<file path="src/rtl/l2_port_arbiter_pkg.sv">
// Shared constants and types for the L1-to-L2 port arbiter.
package l2_port_arbiter_pkg;

    localparam int DEF_ADDR_WIDTH   = 32;
    localparam int DEF_LINE_WIDTH   = 256;
    localparam int DEF_MSHR_ID_BITS = 3;

    localparam int   PORT_BITS = 1;
    localparam logic PORT_I    = 1'b0;   // instruction L1
    localparam logic PORT_D    = 1'b1;   // data L1

    // Request bundle as seen by L2 at the default widths: {addr, data, rw, id}
    typedef struct packed {
        logic [DEF_ADDR_WIDTH-1:0]             addr;
        logic [DEF_LINE_WIDTH-1:0]             data;
        logic                                  rw;
        logic [DEF_MSHR_ID_BITS+PORT_BITS-1:0] id;
    } l2_req_t;

    // The round-robin winner when both ports compete is the one not served last
    function automatic logic other_port(input logic p);
        return ~p;
    endfunction

endpackage

</file>
<file path="src/rtl/l2_port_arbiter_if.sv">
// L1 requester port bundle and L2 port bundle.
interface l1_req_if
    import l2_port_arbiter_pkg::*;
#(
    parameter int ADDR_WIDTH   = DEF_ADDR_WIDTH,
    parameter int LINE_WIDTH   = DEF_LINE_WIDTH,
    parameter int MSHR_ID_BITS = DEF_MSHR_ID_BITS
);
    logic [ADDR_WIDTH-1:0]   addr;
    logic [LINE_WIDTH-1:0]   data;
    logic                    rw;
    logic                    valid;
    logic [MSHR_ID_BITS-1:0] id;
    logic                    stall;
    logic [LINE_WIDTH-1:0]   rsp_data;
    logic [MSHR_ID_BITS-1:0] rsp_id;
    logic                    ready;

    // L1 cache side
    modport master (output addr, data, rw, valid, id,
                    input  stall, rsp_data, rsp_id, ready);
    // Arbiter side
    modport slave  (input  addr, data, rw, valid, id,
                    output stall, rsp_data, rsp_id, ready);
endinterface

interface l2_bus_if
    import l2_port_arbiter_pkg::*;
#(
    parameter int ADDR_WIDTH   = DEF_ADDR_WIDTH,
    parameter int LINE_WIDTH   = DEF_LINE_WIDTH,
    parameter int MSHR_ID_BITS = DEF_MSHR_ID_BITS
);
    logic [ADDR_WIDTH-1:0]   addr;
    logic [LINE_WIDTH-1:0]   data;
    logic                    rw;
    logic                    valid;
    logic [MSHR_ID_BITS:0]   id;
    logic                    stall;
    logic [LINE_WIDTH-1:0]   rsp_data;
    logic [MSHR_ID_BITS:0]   rsp_id;
    logic                    ready;

    // Arbiter side
    modport master (output addr, data, rw, valid, id,
                    input  stall, rsp_data, rsp_id, ready);
    // L2 cache side
    modport slave  (input  addr, data, rw, valid, id,
                    output stall, rsp_data, rsp_id, ready);
endinterface

</file>
<file path="src/rtl/l2_port_arbiter_slot.sv">
// One-entry request holding register with full flag.
// Capture only when empty; clear on grant. Capture and clear never coincide
// because clear needs a full slot and capture needs an empty one.
module l2_req_slot #(
    parameter int ADDR_WIDTH   = 32,
    parameter int LINE_WIDTH   = 256,
    parameter int MSHR_ID_BITS = 3
) (
    input  logic                    clk,
    input  logic                    reset,
    input  logic                    cap_i,
    input  logic                    clr_i,
    input  logic [ADDR_WIDTH-1:0]   addr_i,
    input  logic [LINE_WIDTH-1:0]   data_i,
    input  logic                    rw_i,
    input  logic [MSHR_ID_BITS-1:0] id_i,
    output logic                    full_o,
    output logic [ADDR_WIDTH-1:0]   addr_o,
    output logic [LINE_WIDTH-1:0]   data_o,
    output logic                    rw_o,
    output logic [MSHR_ID_BITS-1:0] id_o
);
    logic                    full_q, full_d;
    logic                    load;
    logic [ADDR_WIDTH-1:0]   addr_q;
    logic [LINE_WIDTH-1:0]   data_q;
    logic                    rw_q;
    logic [MSHR_ID_BITS-1:0] id_q;

    // A pulse arriving while full is an L1 protocol error and is dropped
    assign load = cap_i && !full_q;

    // Next-state of the occupancy flag
    always_comb begin
        full_d = full_q;
        if (clr_i)
            full_d = 1'b0;
        else if (load)
            full_d = 1'b1;
    end

    // Occupancy flag; reset empties the slot
    always_ff @(posedge clk or posedge reset) begin
        if (reset)
            full_q <= 1'b0;
        else
            full_q <= full_d;
    end

    // Payload is only meaningful while full, so it carries no reset
    always_ff @(posedge clk) begin
        if (load) begin
            addr_q <= addr_i;
            data_q <= data_i;
            rw_q   <= rw_i;
            id_q   <= id_i;
        end
    end

    assign full_o = full_q;
    assign addr_o = addr_q;
    assign data_o = data_q;
    assign rw_o   = rw_q;
    assign id_o   = id_q;

endmodule

</file>
<file path="src/rtl/l2_port_arbiter.sv">
// Shares the single L2 request/response port between the instruction L1
// (port 0) and data L1 (port 1). Round-robin grant, port number carried in
// the L2 id MSB, responses steered back by that MSB.
module l2_port_arbiter
    import l2_port_arbiter_pkg::*;
#(
    parameter int ADDR_WIDTH   = DEF_ADDR_WIDTH,
    parameter int LINE_WIDTH   = DEF_LINE_WIDTH,
    parameter int MSHR_ID_BITS = DEF_MSHR_ID_BITS
) (
    input  logic      clk,
    input  logic      reset,
    l1_req_if.slave   rq0,
    l1_req_if.slave   rq1,
    l2_bus_if.master  l2
);
    localparam int ID_W = MSHR_ID_BITS + PORT_BITS;

    logic                    full0, full1;
    logic [ADDR_WIDTH-1:0]   s0_addr, s1_addr;
    logic [LINE_WIDTH-1:0]   s0_data, s1_data;
    logic                    s0_rw, s1_rw;
    logic [MSHR_ID_BITS-1:0] s0_id, s1_id;

    logic                    any_gnt, gnt_port, gnt0, gnt1;
    logic                    rr_q, rr_d;

    logic                    l2_valid_q, l2_valid_d;
    logic [ADDR_WIDTH-1:0]   l2_addr_q, l2_addr_d;
    logic [LINE_WIDTH-1:0]   l2_data_q, l2_data_d;
    logic                    l2_rw_q, l2_rw_d;
    logic [ID_W-1:0]         l2_id_q, l2_id_d;

    logic                    rsp_port;
    logic                    rdy0_q, rdy0_d, rdy1_q, rdy1_d;
    logic [LINE_WIDTH-1:0]   rsp0_data_q, rsp0_data_d, rsp1_data_q, rsp1_data_d;
    logic [MSHR_ID_BITS-1:0] rsp0_id_q, rsp0_id_d, rsp1_id_q, rsp1_id_d;

    l2_req_slot #(
        .ADDR_WIDTH(ADDR_WIDTH), .LINE_WIDTH(LINE_WIDTH), .MSHR_ID_BITS(MSHR_ID_BITS)
    ) u_slot0 (
        .clk(clk), .reset(reset), .cap_i(rq0.valid), .clr_i(gnt0),
        .addr_i(rq0.addr), .data_i(rq0.data), .rw_i(rq0.rw), .id_i(rq0.id),
        .full_o(full0), .addr_o(s0_addr), .data_o(s0_data), .rw_o(s0_rw), .id_o(s0_id)
    );

    l2_req_slot #(
        .ADDR_WIDTH(ADDR_WIDTH), .LINE_WIDTH(LINE_WIDTH), .MSHR_ID_BITS(MSHR_ID_BITS)
    ) u_slot1 (
        .clk(clk), .reset(reset), .cap_i(rq1.valid), .clr_i(gnt1),
        .addr_i(rq1.addr), .data_i(rq1.data), .rw_i(rq1.rw), .id_i(rq1.id),
        .full_o(full1), .addr_o(s1_addr), .data_o(s1_data), .rw_o(s1_rw), .id_o(s1_id)
    );

    // Grant selection: a lone full slot wins; on contention the port not served last wins
    always_comb begin
        any_gnt  = (full0 || full1) && !l2.stall;
        gnt_port = full1 ? PORT_D : PORT_I;
        if (full0 && full1)
            gnt_port = other_port(rr_q);
        gnt0 = any_gnt && (gnt_port == PORT_I);
        gnt1 = any_gnt && (gnt_port == PORT_D);
        rr_d = any_gnt ? gnt_port : rr_q;
    end

    // Forwarded request fields: load from the granted slot, otherwise hold
    always_comb begin
        l2_valid_d = any_gnt;
        l2_addr_d  = l2_addr_q;
        l2_data_d  = l2_data_q;
        l2_rw_d    = l2_rw_q;
        l2_id_d    = l2_id_q;
        if (gnt0) begin
            l2_addr_d = s0_addr;
            l2_data_d = s0_data;
            l2_rw_d   = s0_rw;
            l2_id_d   = {PORT_I, s0_id};
        end else if (gnt1) begin
            l2_addr_d = s1_addr;
            l2_data_d = s1_data;
            l2_rw_d   = s1_rw;
            l2_id_d   = {PORT_D, s1_id};
        end
    end

    // Request output register and round-robin pointer
    always_ff @(posedge clk or posedge reset) begin
        if (reset) begin
            rr_q       <= PORT_I;
            l2_valid_q <= 1'b0;
            l2_addr_q  <= '0;
            l2_data_q  <= '0;
            l2_rw_q    <= 1'b0;
            l2_id_q    <= '0;
        end else begin
            rr_q       <= rr_d;
            l2_valid_q <= l2_valid_d;
            l2_addr_q  <= l2_addr_d;
            l2_data_q  <= l2_data_d;
            l2_rw_q    <= l2_rw_d;
            l2_id_q    <= l2_id_d;
        end
    end

    assign rsp_port = l2.rsp_id[MSHR_ID_BITS];

    // Response demux: only the owning port sees the pulse; the other holds its data/id
    always_comb begin
        rdy0_d      = l2.ready && (rsp_port == PORT_I);
        rdy1_d      = l2.ready && (rsp_port == PORT_D);
        rsp0_data_d = rsp0_data_q;
        rsp0_id_d   = rsp0_id_q;
        rsp1_data_d = rsp1_data_q;
        rsp1_id_d   = rsp1_id_q;
        if (rdy0_d) begin
            rsp0_data_d = l2.rsp_data;
            rsp0_id_d   = l2.rsp_id[MSHR_ID_BITS-1:0];
        end
        if (rdy1_d) begin
            rsp1_data_d = l2.rsp_data;
            rsp1_id_d   = l2.rsp_id[MSHR_ID_BITS-1:0];
        end
    end

    // Response output registers; an in-flight response is dropped by reset
    always_ff @(posedge clk or posedge reset) begin
        if (reset) begin
            rdy0_q      <= 1'b0;
            rdy1_q      <= 1'b0;
            rsp0_data_q <= '0;
            rsp0_id_q   <= '0;
            rsp1_data_q <= '0;
            rsp1_id_q   <= '0;
        end else begin
            rdy0_q      <= rdy0_d;
            rdy1_q      <= rdy1_d;
            rsp0_data_q <= rsp0_data_d;
            rsp0_id_q   <= rsp0_id_d;
            rsp1_data_q <= rsp1_data_d;
            rsp1_id_q   <= rsp1_id_d;
        end
    end

    // Stall is forced high during reset so no L1 pulses into a slot being cleared
    assign rq0.stall    = full0 | reset;
    assign rq1.stall    = full1 | reset;
    assign rq0.rsp_data = rsp0_data_q;
    assign rq0.rsp_id   = rsp0_id_q;
    assign rq0.ready    = rdy0_q;
    assign rq1.rsp_data = rsp1_data_q;
    assign rq1.rsp_id   = rsp1_id_q;
    assign rq1.ready    = rdy1_q;

    assign l2.valid = l2_valid_q;
    assign l2.addr  = l2_addr_q;
    assign l2.data  = l2_data_q;
    assign l2.rw    = l2_rw_q;
    assign l2.id    = l2_id_q;

endmodule
</file>
<file path="src/flat_wrapper.sv">
// flat-port wrapper written by rule: the top's interface ports become plain ports
module l2_port_arbiter_flat import l2_port_arbiter_pkg::*;
#(
    parameter int ADDR_WIDTH   = DEF_ADDR_WIDTH,
    parameter int LINE_WIDTH   = DEF_LINE_WIDTH,
    parameter int MSHR_ID_BITS = DEF_MSHR_ID_BITS
)
  (clk, reset, rq0_addr, rq0_data, rq0_rw, rq0_valid, rq0_id, rq0_stall, rq0_rsp_data, rq0_rsp_id, rq0_ready, rq1_addr, rq1_data, rq1_rw, rq1_valid, rq1_id, rq1_stall, rq1_rsp_data, rq1_rsp_id, rq1_ready, l2_addr, l2_data, l2_rw, l2_valid, l2_id, l2_stall, l2_rsp_data, l2_rsp_id, l2_ready);
  l1_req_if #(.ADDR_WIDTH(ADDR_WIDTH), .LINE_WIDTH(LINE_WIDTH), .MSHR_ID_BITS(MSHR_ID_BITS)) rq0_i ();
  l1_req_if #(.ADDR_WIDTH(ADDR_WIDTH), .LINE_WIDTH(LINE_WIDTH), .MSHR_ID_BITS(MSHR_ID_BITS)) rq1_i ();
  l2_bus_if #(.ADDR_WIDTH(ADDR_WIDTH), .LINE_WIDTH(LINE_WIDTH), .MSHR_ID_BITS(MSHR_ID_BITS)) l2_i ();
  input  logic clk;
  input  logic reset;
  input wire logic [$bits(rq0_i.addr)-1:0] rq0_addr;
  input wire logic [$bits(rq0_i.data)-1:0] rq0_data;
  input wire logic [$bits(rq0_i.rw)-1:0] rq0_rw;
  input wire logic [$bits(rq0_i.valid)-1:0] rq0_valid;
  input wire logic [$bits(rq0_i.id)-1:0] rq0_id;
  output wire logic [$bits(rq0_i.stall)-1:0] rq0_stall;
  output wire logic [$bits(rq0_i.rsp_data)-1:0] rq0_rsp_data;
  output wire logic [$bits(rq0_i.rsp_id)-1:0] rq0_rsp_id;
  output wire logic [$bits(rq0_i.ready)-1:0] rq0_ready;
  input wire logic [$bits(rq1_i.addr)-1:0] rq1_addr;
  input wire logic [$bits(rq1_i.data)-1:0] rq1_data;
  input wire logic [$bits(rq1_i.rw)-1:0] rq1_rw;
  input wire logic [$bits(rq1_i.valid)-1:0] rq1_valid;
  input wire logic [$bits(rq1_i.id)-1:0] rq1_id;
  output wire logic [$bits(rq1_i.stall)-1:0] rq1_stall;
  output wire logic [$bits(rq1_i.rsp_data)-1:0] rq1_rsp_data;
  output wire logic [$bits(rq1_i.rsp_id)-1:0] rq1_rsp_id;
  output wire logic [$bits(rq1_i.ready)-1:0] rq1_ready;
  output wire logic [$bits(l2_i.addr)-1:0] l2_addr;
  output wire logic [$bits(l2_i.data)-1:0] l2_data;
  output wire logic [$bits(l2_i.rw)-1:0] l2_rw;
  output wire logic [$bits(l2_i.valid)-1:0] l2_valid;
  output wire logic [$bits(l2_i.id)-1:0] l2_id;
  input wire logic [$bits(l2_i.stall)-1:0] l2_stall;
  input wire logic [$bits(l2_i.rsp_data)-1:0] l2_rsp_data;
  input wire logic [$bits(l2_i.rsp_id)-1:0] l2_rsp_id;
  input wire logic [$bits(l2_i.ready)-1:0] l2_ready;
  assign rq0_i.addr = rq0_addr;
  assign rq0_i.data = rq0_data;
  assign rq0_i.rw = rq0_rw;
  assign rq0_i.valid = rq0_valid;
  assign rq0_i.id = rq0_id;
  assign rq0_stall = rq0_i.stall;
  assign rq0_rsp_data = rq0_i.rsp_data;
  assign rq0_rsp_id = rq0_i.rsp_id;
  assign rq0_ready = rq0_i.ready;
  assign rq1_i.addr = rq1_addr;
  assign rq1_i.data = rq1_data;
  assign rq1_i.rw = rq1_rw;
  assign rq1_i.valid = rq1_valid;
  assign rq1_i.id = rq1_id;
  assign rq1_stall = rq1_i.stall;
  assign rq1_rsp_data = rq1_i.rsp_data;
  assign rq1_rsp_id = rq1_i.rsp_id;
  assign rq1_ready = rq1_i.ready;
  assign l2_addr = l2_i.addr;
  assign l2_data = l2_i.data;
  assign l2_rw = l2_i.rw;
  assign l2_valid = l2_i.valid;
  assign l2_id = l2_i.id;
  assign l2_i.stall = l2_stall;
  assign l2_i.rsp_data = l2_rsp_data;
  assign l2_i.rsp_id = l2_rsp_id;
  assign l2_i.ready = l2_ready;
  l2_port_arbiter #(.ADDR_WIDTH(ADDR_WIDTH), .LINE_WIDTH(LINE_WIDTH), .MSHR_ID_BITS(MSHR_ID_BITS)) u_core (.clk(clk), .reset(reset), .rq0(rq0_i), .rq1(rq1_i), .l2(l2_i));
endmodule
</file>
<file path="config.mk">
export PLATFORM = asap7
export DESIGN_NAME = l2_port_arbiter_flat
export DESIGN_NICKNAME = d
export VERILOG_FILES = /design/src/rtl/l2_port_arbiter_pkg.sv /design/src/rtl/l2_port_arbiter_if.sv /design/src/rtl/l2_port_arbiter_slot.sv /design/src/rtl/l2_port_arbiter.sv /design/src/flat_wrapper.sv
export SDC_FILE = /design/constraint.sdc
export NUM_CORES = 2
export LEC_CHECK = 0
export BUFFER_PORTS_ARGS = -buffer_cell BUFx2_ASAP7_75t_R
export CELL_PAD_IN_SITES_DETAIL_PLACEMENT = 2
export CELL_PAD_IN_SITES_GLOBAL_PLACEMENT = 2
export CORE_AREA = 1 1 56.7 56.9
export CORNER = BC
export DETAILED_ROUTE_END_ITERATION = 8
export DIE_AREA = 0 0 57.7 57.9
export GPL_TIMING_DRIVEN = 0
export HOLD_SLACK_MARGIN = 15.0
export PLACE_DENSITY_LB_ADDON = 0.1
export SYNTH_ARGS = -nofsm -noshare
export SYNTH_HDL_FRONTEND = slang
export SYNTH_SLANG_ARGS = --single-unit
export TNS_END_PERCENT = 1
</file>
<file path="constraint.sdc">
# times in ps, capacitances in fF
create_clock -name clk -period 2330 [get_ports clk]
set_clock_uncertainty 5 [all_clocks]
set_input_delay 0 -clock clk [delete_from_list [all_inputs] [get_ports clk]]
set_output_delay 0 -clock clk [all_outputs]
set_load 2 [all_outputs]
</file>
==> Word-level counts from Yosys, hierarchy flattened <==
Cells that the tools add are included.
{ "word_totals": {"elab_cells": 56, "out_inout_bits": 816, "register_bits": 1401, "input_bits": 850} }
{ "op_classes": {"muxes": 14, "reduce_logical": 15, "n_bitwise": 5} }
{ "op_table": {"columns": ["op", "count"], "rows": [
  ["256-bit 2-to-1 mux", 2],
  ["32-bit 2-to-1 mux", 2],
  ["1-bit logical AND", 8],
  ["1-bit 2-to-1 mux", 8],
  ["4-bit 2-to-1 mux", 2],
  ["2-bit nonzero test", 3],
  ["1-bit logical NOT", 3],
  ["1-bit inverter", 3],
  ["1-bit OR", 2],
  ["1-bit logical OR", 1]
]} }

==> Logic depth before layout (Yosys ltp) <==
{ "depth": {"word_depth": 5, "mapped_depth": 7, "mapped_depth_nobuf": 4} }

==> Hierarchy <==
From an unflattened synthesis, not the netlist that was laid out.
{ "unflattened": {"cells_unflattened": 6371, "hier_area_um2": 893.608} }
{ "by_module_without_submodules": {"columns": ["mod", "instances", "cells_each", "area_per_inst_um2", "seq_area_each_um2"], "rows": [
  ["l2_port_arbiter", 1, 3825, 558.881, 308.950],
  ["l2_req_slot", 2, 1273, 167.364, 85.526]
]} }

==> Least setup slack after synthesis <==
No wires, ideal clock.
{ "synth_path": {"kind": "input to output", "start": "in reset", "end": "out rq0_stall", "path_stages": 2, "required_time_ps": 2325.0, "setup_slack_ps": 478.4, "path_buffers": 0, "arrival_ps": 1846.6, "path_cell_list": "INVx1 > NAND2x1"} }
{ "synth_between": {"elab_chain_cells": 1} }
{ "synth_lines": {"columns": ["item", "line_no", "rtl"], "rows": [
  ["start: declaration", "flat_wrapper.sv:13", "input logic reset;"],
  ["1-bit OR", "l2_port_arbiter.sv:145", "assign rq0.stall = full0 | reset;"],
  ["end: declaration", "flat_wrapper.sv:19", "output wire logic [$bits(rq0_i.stall)-1:0] rq0_stall;"]
]} }
No other way between the ends.

==> Worst setup path after layout <==
{ "layout_path": {"start": "in reset", "end": "out rq1_stall"} }
{ "layout_between": {"elab_chain_cells": 1} }
{ "layout_lines": {"columns": ["item", "line_no", "rtl"], "rows": [
  ["1-bit OR", "l2_port_arbiter.sv:146", "assign rq1.stall = full1 | reset;"],
  ["end: declaration", "flat_wrapper.sv:28", "output wire logic [$bits(rq1_i.stall)-1:0] rq1_stall;"]
]} }
No other way between the ends.

==> flow_summary.toml <==
[global_route]
grt_pass1_vias = 72400
grt_pass1_wl_um = 51900
grt_max_degree = 54
grt_use_total_pct = 13.3
grt-ovfl-total = 0

[clock_network]
post_cts_resized = 0
numCtsBuffers = 86
cts_tree = "built"
clk_path_buf_depth = 4
cts_root_buf = "BUFx16f"
clkLatencyLatePin_ps = 99
cts_sinks = 1401
clkTransAtPathRegs_ps = 14
htree_num_levels = 3

[setup_path]
cp_num_buf_inv = 16
slowest_stage = "BUFx16f"
reg2reg_to = "u_core.u_slot0.data_o[84]"
critPathKind = "input pin to output pin"
r2r_start = "u_core.u_slot0.full_o"
crit_fanout = 47
crit_start = "reset"
critPathArrivalTime_ps = 376
path_common_cell = "BUFx2"
cpPeakStageDelay_ps = 33
crit_chain = "BUFx2 -> BUFx2 -> BUFx2 -> BUFx2 -> BUFx2 -> BUFx2 -> BUFx2 -> BUFx2 -> INVx3 -> BUFx2 -> BUFx2 -> BUFx16f -> BUFx16f -> BUFx16f -> BUFx16f -> NAND2x1 -> BUFx2"
path_depth = 17
critPathCaptureType = "output pin"
r2r_cells = 7
start_kind = "input pin"
r2r_setup_slack_ps = 2102
cp_data_required_time_ps = 2325
crit_family = "buffers and inverters"
crit_end = "rq1_stall"

[power_and_ir_drop]
p_switching_uw = 1670
comb_power_share_pct = 45.5
p_int_uw = 3070
p_clk_share_pct = 19.2
p_total_uw = 4750
p_per_area_nw_per_um2 = 3350
power.share.sequential_pct = 35.3
ir_worst_vdd_mv = 1.17
p_leak_uw = 0.757
switching_share_pct = 35.2

[floorplanning]
core_area_um2 = 3100
rows = 206
die_y_um = 57.9
die_w_um = 57.7
dieArea_um2 = 3340
ioPinCount = 1666
initial_utilization_pct = 29.1

[detailed_routing]
avgViaCountPerCell = 6.80
drcViolationCount = 0
routed-wl-m3_um = 21400
first_pass_iters = 4
drt_iter0_drc = 1234
drt-m2-wl_um = 14500
final_antenna_net_count = 0
wl_m4_um = 5760
wirelength_um = 44100
vias = 88700
routedWlPerCell_um = 3.38

[yosys]
postSynthCellCount = 5787
ys_ff_latch = 1401
avgSynthCellArea_um2 = 0.156
yosysWarnings = 1
synth-main-ff-cell = "DFFASRHQNx1"
synthArstFlopShare_pct = 58.3
syn_area_um2 = 900
ys_seq_area_share_pct = 53.3
synth.distinct_cells = 26

[hold_path]
hold_class = "input pin to flop"
holdPathStages = 3

[final_layout]
layout-drive-gt1-share_pct = 61.7
diodes = 0
stdcell_count = 13000
final_area_um2 = 1420
area_growth_pct = 57.4
fin_nets = 13200

[sta]
setup_viol = 0
worst_pin_slew_ps = 146
hold_slack_ps = -69.3
hold_viol = 745
setup_ws_ps = 1949
finalMaxSlewViolations = 0
min_period_ps = 381
slew_headroom_pct = 54.3
max_freq_mhz = 2620
grt_setup_unrepaired = "no"
period_share_pct = 16.4

[run_status]
violations = "hold timing"
outcome = "finished with violations"

[placement]
dpl_cell_area_um2 = 1080
pre_cts_slack_ps = 2067
gp_congestion = 0.591
hpwl_um = 29300
dp_cells = 8905
io_buffers = 1664

[flow_run]
drv_cap = 0
per-stage QoR:
stage	TNS [ps]	util, %
2_1_floorplan	0	-
3_3_place_gp	-3054	34.7
3_5_place_dp	0	34.9
4_1_cts	0	40.6
5_1_grt	0	45.8
6_report	0	45.8
cell type report:
class / count / area, um2
Tap cell: 620 / 18.1
Inverter: 822 / 36.1
Sequential cell: 1401 / 480
Tie cell: 817 / 35.7
Buffer: 467 / 41.5
Clock inverter: 27 / 2.90
Fill cell: 20800 / 1680
Multi-Input combinational cell: 3096 / 343
Timing Repair Buffer: 5670 / 418
Clock buffer: 126 / 42.4
sequential cells by signal, indices dropped and copies added, names as in the netlist, 32 cells and up:
register               flops
u_core.u_slot1.data_o    256
u_core.rq1.rsp_data      256
u_core.u_slot0.data_o    256
u_core.l2.data           256
u_core.rq0.rsp_data      256
u_core.u_slot0.addr_o     32
u_core.l2.addr            32
u_core.u_slot1.addr_o     32
Yosys cell counts (56+ instances only):
cell	n	area share, %
INVx1	818	4.0
AO21x1	584	5.7
AO31x2	291	7.5
DFFHQNx1	584	19
OAI22x1	292	4.7
BUFx2	285	2.3
OA21x2	810	9.2
NOR2x1	585	5.7
BUFx3	84	0.82
OR3x1	260	2.5
DFFASRHQNx1	817	34
BUFx6f	56	0.91
OR2x2	260	2.5
layout by cell type (no fill, tap or decap), types with 84 or more instances in the layout:
cell type / instances
AO21x1: 584
AO31x2: 291
BUFx2: 5948
BUFx3: 84
DFFASRHQNx1: 817
DFFHQNx1: 584
INVx1: 817
NOR2x1: 585
OA21x2: 810
OAI22x1: 292
OR2x2: 260
OR3x1: 260
TIEHIx1: 817
power groups by stage:
stage | logic [uW] | registers, uW | clock network [uW]
3_3_place_gp | 1750 | 1750 | 0
3_5_place_dp | 1760 | 1690 | 0
5_1_grt | 2250 | 1690 | 942
2_1_floorplan | 1330 | 1700 | 0
4_1_cts | 2040 | 1670 | 916
6_report | 2160 | 1670 | 912
logic make-up after synthesis:
family	Yosys count	share of synthesized area (%)
and+or+nand+nor	1113	10.8
buffers and inverters	1289	8.61
AOI/OAI and AO/OA	1983	27.2
DFF	1401	53.3
other	1	0.00486
timing repair:
action                    in CTS  in global routing
hold endpoints to repair    1851               1108
setup buffers                  0                  0
hold buffers                1812               2176
worst min path at each step:
stage	startpoint	end	slack, ps
2_1_floorplan	l2_stall	u_core.l2.id[3]	-11
6_report	l2_rsp_data[199]	u_core.rq1.rsp_data[199]	-69
3_3_place_gp	l2_stall	u_core.l2.id[3]	9
4_1_cts	l2_rsp_data[228]	u_core.rq1.rsp_data[228]	-99
3_5_place_dp	l2_stall	u_core.l2.id[3]	10
5_1_grt	l2_rsp_data[165]	u_core.rq1.rsp_data[165]	-78
metal layers:
layer	share of wire, %	global-route usage [%]
M6	0.0045	0
M5	5.6	4.18
M2	33	26.5
M7	0.032	0
M4	13	7.20
M3	48	27.2
tightest hold or removal path, cell delays in order:
cell	delay [ps]
BUFx2	14
OR2x2	16
OA21x2	11
No activity file was read; power rests on OpenSTA's default activity.
